File: src/rtl/axi_lite_write_slave.sv
// AXI4-Lite write responder: accepts AW and W independently, applies byte strobes
// to a bank of 32-bit registers and returns one B response per transaction.
module axi_lite_write_slave #(
    parameter int ADDR_WIDTH = 32,
    parameter int NUM_REGS   = 8
) (
    input  logic                     clk,
    input  logic                     rst_n,
    input  logic [ADDR_WIDTH-1:0]    awaddr,
    input  logic                     awvalid,
    output logic                     awready,
    input  logic [31:0]              wdata,
    input  logic [3:0]               wstrb,
    input  logic                     wvalid,
    output logic                     wready,
    output logic [1:0]               bresp,
    output logic                     bvalid,
    input  logic                     bready,
    output logic [32*NUM_REGS-1:0]   reg_out,
    output logic [NUM_REGS-1:0]      wr_pulse,
    output logic                     done
);

    localparam int IDX_W = ADDR_WIDTH - 2;
    localparam logic [IDX_W-1:0] NUM_REGS_IDX = IDX_W'(NUM_REGS);
    localparam logic [1:0] RESP_OKAY   = 2'b00;
    localparam logic [1:0] RESP_SLVERR = 2'b10;

    typedef enum logic [1:0] {
        IDLE  = 2'd0,
        WRITE = 2'd1,
        RESP  = 2'd2
    } state_t;

    state_t                state;
    logic                  aw_held;
    logic                  w_held;
    logic [ADDR_WIDTH-1:0] addr_q;
    logic [31:0]           data_q;
    logic [3:0]            strb_q;
    logic [31:0]           regs [NUM_REGS];

    logic                  aw_hs;
    logic                  w_hs;
    logic [IDX_W-1:0]      idx;
    logic                  legal;

    // Readies are gated by rst_n so they drop the moment reset asserts.
    assign awready = rst_n && (state == IDLE) && !aw_held;
    assign wready  = rst_n && (state == IDLE) && !w_held;
    assign aw_hs   = awvalid && awready;
    assign w_hs    = wvalid && wready;
    assign done    = (state == RESP) && bready;

    assign idx   = addr_q[ADDR_WIDTH-1:2];
    assign legal = (addr_q[1:0] == 2'b00) && (idx < NUM_REGS_IDX);

    // NOTE: every variable assigned in always_comb gets a value on every path
    // (here via the loop covering all indices), otherwise a latch is inferred.
    always_comb begin
        for (int i = 0; i < NUM_REGS; i++) begin
            reg_out[32*i +: 32] = regs[i];
        end
    end

    // NOTE: sequential state uses non-blocking assignments only, so every
    // register samples values from before the edge regardless of statement order.
    always_ff @(posedge clk or negedge rst_n) begin
        if (!rst_n) begin
            state    <= IDLE;
            aw_held  <= 1'b0;
            w_held   <= 1'b0;
            addr_q   <= '0;
            data_q   <= '0;
            strb_q   <= '0;
            bvalid   <= 1'b0;
            bresp    <= RESP_OKAY;
            wr_pulse <= '0;
            // NOTE: the register bank is software-visible state that must read
            // zero after reset, so it is reset like control flops, not left as RAM.
            for (int i = 0; i < NUM_REGS; i++) begin
                regs[i] <= '0;
            end
        end else begin
            wr_pulse <= '0;
            case (state)
                IDLE: begin
                    if (aw_hs) begin
                        addr_q  <= awaddr;
                        aw_held <= 1'b1;
                    end
                    if (w_hs) begin
                        data_q <= wdata;
                        strb_q <= wstrb;
                        w_held <= 1'b1;
                    end
                    if ((aw_held || aw_hs) && (w_held || w_hs)) begin
                        state <= WRITE;
                    end
                end

                WRITE: begin
                    for (int i = 0; i < NUM_REGS; i++) begin
                        if (legal && (idx == IDX_W'(i))) begin
                            for (int k = 0; k < 4; k++) begin
                                if (strb_q[k]) begin
                                    regs[i][8*k +: 8] <= data_q[8*k +: 8];
                                end
                            end
                            wr_pulse[i] <= 1'b1;
                        end
                    end
                    bresp  <= legal ? RESP_OKAY : RESP_SLVERR;
                    bvalid <= 1'b1;
                    state  <= RESP;
                end

                RESP: begin
                    if (bready) begin
                        bvalid  <= 1'b0;
                        aw_held <= 1'b0;
                        w_held  <= 1'b0;
                        state   <= IDLE;
                    end
                end

                default: begin
                    state <= IDLE;
                end
            endcase
        end
    end

endmodule
File: config.mk
export PLATFORM = asap7
export DESIGN_NAME = axi_lite_write_slave
export DESIGN_NICKNAME = d
export VERILOG_FILES = /design/src/rtl/axi_lite_write_slave.sv
export SDC_FILE = /design/constraint.sdc
export NUM_CORES = 1
export LEC_CHECK = 0
export BUFFER_PORTS_ARGS = -buffer_cell BUFx3_ASAP7_75t_R
export CAP_MARGIN = 20
export CORE_UTILIZATION = 30
export CORNER = TC
export DETAILED_ROUTE_END_ITERATION = 16
export HOLD_SLACK_MARGIN = 10.0
export PLACE_DENSITY = 0.59
export SKIP_CTS_REPAIR_TIMING = 1
export SLEW_MARGIN = 20
export SYNTH_ARGS = -nofsm -noshare
export SYNTH_HDL_FRONTEND = slang
export SYNTH_SLANG_ARGS = --single-unit
File: constraint.sdc
# times in ps, capacitances in fF
create_clock -name clk -period 820 [get_ports clk]
set_input_delay 123 -clock clk [delete_from_list [all_inputs] [get_ports clk]]
set_output_delay 123 -clock clk [all_outputs]
set_load 1 [all_outputs]
## After elaboration in Yosys (flattened, before gate mapping)

Cells that the tools add are included.

- Register bits after elaboration: 339
- Input port bits: 73
- Output and inout port bits: 270
- Logic and storage cells: 137

- Magnitude comparators: 1
- Equality and inequality tests: 13
- Mux-type cells: 19
- Reduce and logical (&&, ||, !) cells: 63

Operators by type and width:

| cell | number |
|---|---|
| $eq 30x3->1 const B | 4 |
| $reduce_and 3->1 | 34 |
| $eq 30x2->1 const B | 2 |
| $eq 30x1->1 const B | 1 |
| $logic_not 30->1 | 1 |
| $lt 30x4->1 const B | 1 |
| $logic_and 1x1->1 | 16 |
| $mux 1 | 11 |
| $mux 8 | 1 |
| $reduce_and 2->1 | 4 |
| $mux 2 | 3 |
| $ne 2x2->1 const B | 3 |
| $pmux 1 s2 | 3 |
| $pmux 2 s3 | 1 |
| $logic_not 2->1 | 2 |
| $reduce_bool 2->1 | 2 |
| $eq 2x1->1 const B | 1 |
| $eq 2x2->1 const B | 1 |
| $logic_not 1->1 | 2 |
| $logic_or 1x1->1 | 2 |
| $ne 2x1->1 const B | 1 |

## Depth between registers and ports, before layout

Gate-level depths: netlist (run 1).

- Word-level depth: 8
- Mapped depth: 9
- Mapped depth without buffers: 5

## Worst setup path after synthesis (run 1)

No wires, ideal clock.

- Path type: input port to flip-flop
- Start: input port rst_n
- End: register addr_q[11]
- Setup time: 19.2 ps
- Arrival: 295.1 ps
- Required time: 800.8 ps
- Slack: 505.7 ps
- Stages: 6
- Path buffers: 3
- Path through: AND4x1 > BUFx3 > AND2x2 > BUFx2 > BUFx2 > AO21x1

- Cells in the longest elaborated chain, start to end: 4

RTL lines:

| item | line | RTL |
|---|---|---|
| start: declaration | 8 | `input logic rst_n,` |
| $logic_and 1x1->1 (2 in series) | 49 | `assign awready = rst_n && (state == IDLE) && !aw_held;` |
| named net awready | 11 | `output logic awready,` |
| $logic_and 1x1->1 | 51 | `assign aw_hs = awvalid && awready;` |
| $reduce_and 2->1 (no source line) | - |  |
| end signal: assignment | 89 | `addr_q <= awaddr;` |
| end: declaration | 38 | `logic [ADDR_WIDTH-1:0] addr_q;` |

The timed path passes the listed nets, and every way through them passes these cells.
A chain may end at the register's enable or synchronous reset.

## Final worst setup path (run 1)

- Start: register addr_q[6]
- End: register regs (netlist bit reg_out[113])

- Cells in the longest elaborated chain, start to end: 4
- Elaborated cells between the ends (all ways): 5
- Classes of those cells: 1 x order compare; 1 x eq/ne; 3 x reduce/logical

RTL lines:

| item | line | RTL |
|---|---|---|
| $lt 30x4->1 | 56 | `assign legal = (addr_q[1:0] == 2'b00) && (idx < NUM_REGS_IDX);` |
| $logic_and 1x1->1 | 56 |  |
| $logic_and 1x1->1 (*) | 104 | `if (legal && (idx == IDX_W'(i))) begin` |
| $reduce_and 3->1 (no source line) (*) | - |  |
| end signal: indexed assignment | 107 | `regs[i][8*k +: 8] <= data_q[8*k +: 8];` |
| end: declaration | 41 | `logic [31:0] regs [NUM_REGS];` |

Mark *: on every way between the ends. The rest lies on a longest branch, timed or not.

==> impl_metrics.csv, run 1 <==
group,metric,value,unit
status,status,"finished clean",
grt,use_m4,0.0245,
routing,vias,14600,
setup_path,cp_max_fo,33,
setup_path,timing.setup.critical_path_class,"flip-flop to flip-flop",
power_and_ir_drop,power_density,3930,nW/µm²
grt,grt_use_total,0.0761,
clock_network,clockBufferDepth,3,
routing,vias_per_cell,6.31,
setup_path,critPathCaptureType,"flip-flop",
floorplanning,initial_utilization,0.304,
power_and_ir_drop,ir_drop,2.40,mV
min_path,hold_path.class,"primary input to async pin",
routing,m2_length,2220,µm
floorplanning,floorplan.die.height,29.3,µm
clock_network,path_clk_slew,15,ps
floorplanning,die_area,859,µm²
routing,routedWlPerCell,2.41,µm
clock_network,cts_tree,"built",
synth,syn_inst,1446,
synth,yosys.area.top_type,"DFFASRHQNx1",
sta,fin_crit,441,ps
synth,synth_area_leaders,"DFFASRHQNx1 (57%), OA21x2 (12%), NAND2x1 (10%)",
synth,ys.flop_type,"DFFASRHQNx1",
floorplanning,num_rows,100,
synth,yosysWarnings,1,
clock_network,h-tree-depth,1,
cells_and_area,area_growth,23.4,%
setup_path,startpoint_type,"flip-flop",
routing,wl_m3,2630,µm
sta,slew_violations,0,
floorplanning,pin_count,343,
setup_path,critPathSlowestCell,"AND4x1",
sta,relSlewSlack,0.312,
sta,rsz0062_at_grt,"no",
synth,yosysTopAreaCellShare,0.573,
grt,grtUsagem3,0.150,
synth,ys_seq_area_frac,0.573,
synth,synthDistinctLibCells,24,
clock_network,clk_root_buffer_cell,"BUFx8",
routing,dr.pass1.iters,4,
cells_and_area,diodes,0,
sta,max_freq,2270,MHz
grt,grt-busiest-layer,"M2",
setup_path,path_common_cell,"AND4x1",
routing,wl_m4,500,µm
flow_run,cap_viol_max_count,0,
place,port_buffers,341,
sta,hold_viol,0,
clock_network,cts_sinks,338,
cells_and_area,nets,2129,
grt,grt_pass1_wl,8220,µm
floorplanning,die_w,29.3,µm
routing,route.detailed.drc,0,
setup_path,cp_slowest_stage_delay,107,ps
setup_path,path_cells,"AND4x1, AND4x1, BUFx3, AND4x1, OA21x2",
place,dp_cells,2281,
floorplanning,core_area,736,µm²
sta,worst_pin_slew,220,ps
sta,post-route-period-util,0.538,
synth,synth_area,224,µm²
clock_network,cts_inserted_buffers,21,
synth,synthArstFlopShare,1.00,
synth,synth-seq-cells,338,
power_and_ir_drop,p_leak,232,nW
synth,avgSynthCellArea,0.155,µm²
cells_and_area,drive_gt1_frac,0.329,
routing,detail-route-antenna-nets,0,
grt,grt_pass1_vias,13400,
cells_and_area,final_cells,2320,
grt,gr-usage-m2,0.181,
routing,drt-initial-drc-count,230,
sta,final-setup-viol-count,0,
setup_path,crit_required,893,ps
clock_network,clk_latency,94,ps
sta,fin_setup_tns,0,ps
place,dp.final_hpwl,4050,µm
place,routabilityCongestion,0.585,
grt,grt_max_degree,99,
sta,finClkSkew,10.3,ps
grt,grt.overflow.total,0,
routing,routed_wl,5580,µm
setup_path,arrival,514,ps
-- cells in the mapped netlist (all sizes together), types with 2 or more instances --
library cell,number
OA21,256
NAND2,258
AOI22,2
AND3,14
NOR2,62
AND5,26
OAI21,2
AND2,11
BUF,101
AND4,26
AO21,69
INV,277
DFFASRHQN,338
-- path summary, 6_finish.rpt --
kind	end	slack, ps	cells past startpoint	start
min	reg_out[204]	26	1	rst_n
min reg2reg	bresp[1]	59	1	bresp[1]
max	reg_out[113]	379	5	addr_q[6]
max in group asynchronous	data_q[24]	530	3	rst_n
min in group clk	data_q[21]	47	2	wdata[21]
max reg2reg	reg_out[113]	379	5	addr_q[6]
-- state kept, by name, indices dropped and copies added (netlist names) --
name,cells
w_held,1
state,2
strb_q,4
aw_held,1
bresp,1
addr_q,32
reg_out,256
bvalid,1
wr_pulse,8
data_q,32
-- critical path: cells and delay by family, from the launching register on --
family	cells	cell delay, ps
compound gates	1	43
buf+inv	1	59
flops	1	63
simple gates	3	231
-- area by class of cell --
| cell class | count | area [µm²] |
|---|---|---|
| sequential | 338 | 128 |
| tap | 251 | 7.32 |
| clock inverter | 7 | 1.40 |
| timing repair buffer | 351 | 31.6 |
| tie | 339 | 14.8 |
| inverter | 277 | 12.1 |
| fill | 3558 | 460 |
| clock buffer | 29 | 7.48 |
| multi-input combinational | 728 | 73.1 |
-- report_power, final --
part           internal [mW]  switching (mW)  leakage [nW]  total, mW
clock                  0.196           0.181          12.6      0.376
combinational         0.0840           0.102           170      0.186
sequential             0.385           0.137          49.7      0.522
total                  0.665           0.420           232       1.09
-- stage by stage --
step	hold WS (ps)	setup WS (ps)	cell area [µm²]	total power, mW	util
after global routing	21.0	359	276	1.13	0.375
after global placement	59.9	318	266	0.714	0.362
after floorplan	56.1	506	239	0.669	-
final	26.0	379	276	1.09	0.375
after detailed placement	59.8	310	266	0.715	0.362
after CTS	25.5	379	275	1.09	0.374
-- metal layers --
layer,vias to the layer above,part of all wire
M4,222,0.090
M6,0,0
M7,-,0
M1,5327,-
M5,0,0.042
M2,8289,0.40
M3,807,0.47
-- cells by family (layout without fill, tap and decap cells) --
family,count (synthesis),after routing,share of synthesized area
AND/OR/NAND/NOR,398,398,0.180
buffers and inverters,378,664,0.100
flip-flops,338,338,0.573
AO/OA/AOI/OAI,330,330,0.147
other,2,339,0.000391
-- placed cells by master (no fill, tap or decap), types with 3 or more instances in the layout --
| cell | n |
|---|---|
| OA21x2 | 256 |
| INVx1 | 276 |
| AND2x2 | 8 |
| AND4x1 | 25 |
| BUFx8 | 5 |
| BUFx2 | 3 |
| NOR2x1 | 62 |
| TIEHIx1 | 338 |
| BUFx10 | 4 |
| NAND2x1 | 258 |
| AND5x2 | 24 |
| AO21x1 | 69 |
| BUFx16f | 18 |
| AND2x4 | 3 |
| BUFx3 | 345 |
| DFFASRHQNx1 | 338 |
| AND3x1 | 14 |
Note: power is estimated with default switching activity, not from simulation.
==> run 2: changes to the inputs <==
- PLACE_DENSITY: 0.59 -> 0.61
- clock period: 820 -> 370 ps (I/O delays scaled with it)
==> impl_metrics.csv, run 2 (synthesized netlist as in run 1, its figures left out) <==
group,metric,value,unit
cells_and_area,nets,2313,
routing,vias_per_cell,6.24,
sta,finClkSkew,12.0,ps
cells_and_area,final_core_util,0.393,
routing,detail-route-antenna-nets,0,
setup_path,reg2reg_slack,30,ps
setup_path,worstSetupStartpoint,"addr_q[5]",
place,routabilityCongestion,0.554,
setup_path,cp_max_fo,33,
grt,grt_max_degree,118,
sta,relSlewSlack,0.221,
sta,max_freq,2940,MHz
status,status,"finished clean",
routing,route.detailed.drc,0,
setup_path,arrival,408,ps
clock_network,path_clk_slew,22,ps
setup_path,crit_buf_inv,1,
routing,routedWlPerCell,2.25,µm
sta,final-setup-viol-count,0,
clock_network,clockBufferDepth,3,
cells_and_area,diodes,0,
place,dp_cells,2299,
clock_network,cts_sinks,338,
power_and_ir_drop,p_leak,247,nW
clock_network,cts_tree,"built",
min_path,hold_path.class,"primary input to flip-flop",
cells_and_area,area_growth,29.2,%
place,dp.final_hpwl,4050,µm
sta,slew_violations,0,
grt,grt_pass1_wl,8170,µm
place,port_buffers,341,
flow_run,cap_viol_max_count,0,
clock_network,clk_root_buffer_cell,"BUFx8",
floorplanning,pin_count,343,
grt,grt_use_total,0.0758,
clock_network,clk_latency,95,ps
routing,drt-initial-drc-count,302,
power_and_ir_drop,power_density,8610,nW/µm²
setup_path,critPathCaptureType,"flip-flop",
setup_path,path_cells,"AND4x1, AND4x2, BUFx6f, AND5x2, OA21x2",
grt,grt.overflow.total,0,
setup_path,critPathSlowestCell,"AND5x2",
sta,final.setup.worst_slack,29.9,ps
min_path,hold_path_end,"addr_q[19]",
min_path,min-delay-start,"awaddr[19]",
sta,worst_pin_slew,249,ps
cells_and_area,layout_commonest_cell,"BUFx3",
setup_path,cp_slowest_stage_delay,79,ps
sta,whs,12.4,ps
place,place_ws,33.8,ps
setup_path,timing.setup.critical_path_class,"flip-flop to flip-flop",
power_and_ir_drop,finalPower,2.49,mW
setup_path,worstReg2RegEnd,"reg_out[205]",
min_path,min_path_cells,4,
setup_path,critPathTopFamily,"simple AND/OR/NAND/NOR gates",
cells_and_area,largest_reg_flops,256,
sta,fin_crit,340,ps
power_and_ir_drop,ir_drop,5.03,mV
floorplanning,die_area,859,µm²
clock_network,cts_inserted_buffers,20,
sta,hold_viol,0,
cells_and_area,final_cell_mix,"BUFx3 (356), DFFASRHQNx1 (338), TIEHIx1 (338), INVx1 (276), NAND2x1 (258)",
place,postPlaceCellArea,268,µm²
setup_path,startpoint_type,"flip-flop",
setup_path,worst-path-stages,5,
routing,routed_wl,5650,µm
clock_network,h-tree-depth,1,
cells_and_area,drive_gt1_frac,0.384,
setup_path,reg2regPathDepth,5,
sta,post-route-period-util,0.919,
grt,grt_pass1_vias,13600,
sta,fin_setup_tns,0,ps
routing,dr.pass1.iters,4,
floorplanning,initial_utilization,0.304,
floorplanning,core_area,736,µm²
floorplanning,num_rows,100,
cells_and_area,final_cell_area,289,µm²
setup_path,crit_required,438,ps
routing,vias,15600,
cells_and_area,final_cells,2505,
floorplanning,floorplan.die.height,29.3,µm
setup_path,r2r_start,"addr_q[5]",
floorplanning,die_w,29.3,µm
sta,rsz0062_at_grt,"no",
run 2: cell count changes in the layout (fill, tap and decap cells not counted), moves of 2 or more:
cell          previous run  this run
BUFx2                    3       175
CKINVDCx5p33             2         0
BUFx6f                   2         7
BUFx10                   4         7
BUFx3                  345       356
BUFx8                    5         7
run 2: worst max-delay path by stage:
stage	end	slack (ps)
CTS	reg_out[34]	31
detailed placement	reg_out[71]	34
global route	reg_out[70]	16
floorplan	reg_out[64]	59
finish	reg_out[205]	30
global placement	reg_out[33]	35
run 2: cell type report:
type                            instances  area (µm²)
Inverter                              277        12.1
Clock buffer                           34        8.18
Clock inverter                          2       0.190
Tie cell                              339        14.8
Sequential cell                       338         128
Tap cell                              251        7.32
Multi-Input combinational cell        728        73.1
Timing Repair Buffer                  536        45.2
Fill cell                            3490         447
run 2: worst min-delay path: stages:
cell and delay (ps):
BUFx2 15, BUFx3 16, BUFx2 17, AO21x1 20
run 2: metal layers:
layer  part of all wire  routed length (µm)  vias to the layer above  global-route usage
M4                0.089                 502                      232              0.0227
M3                 0.49                2750                      919               0.155
M7                    0                   0                        -                   0
M5                0.039                 220                        0              0.0163
M6                    0                   0                        0                   0
M1                    -                   -                     5696                   -
M2                 0.38                2170                     8773               0.177
run 2: report_power, final:
group / total [mW] / switching [mW] / internal [mW]
sequential: 1.15 / 0.299 / 0.854
combinational: 0.502 / 0.256 / 0.246
clock: 0.835 / 0.378 / 0.457
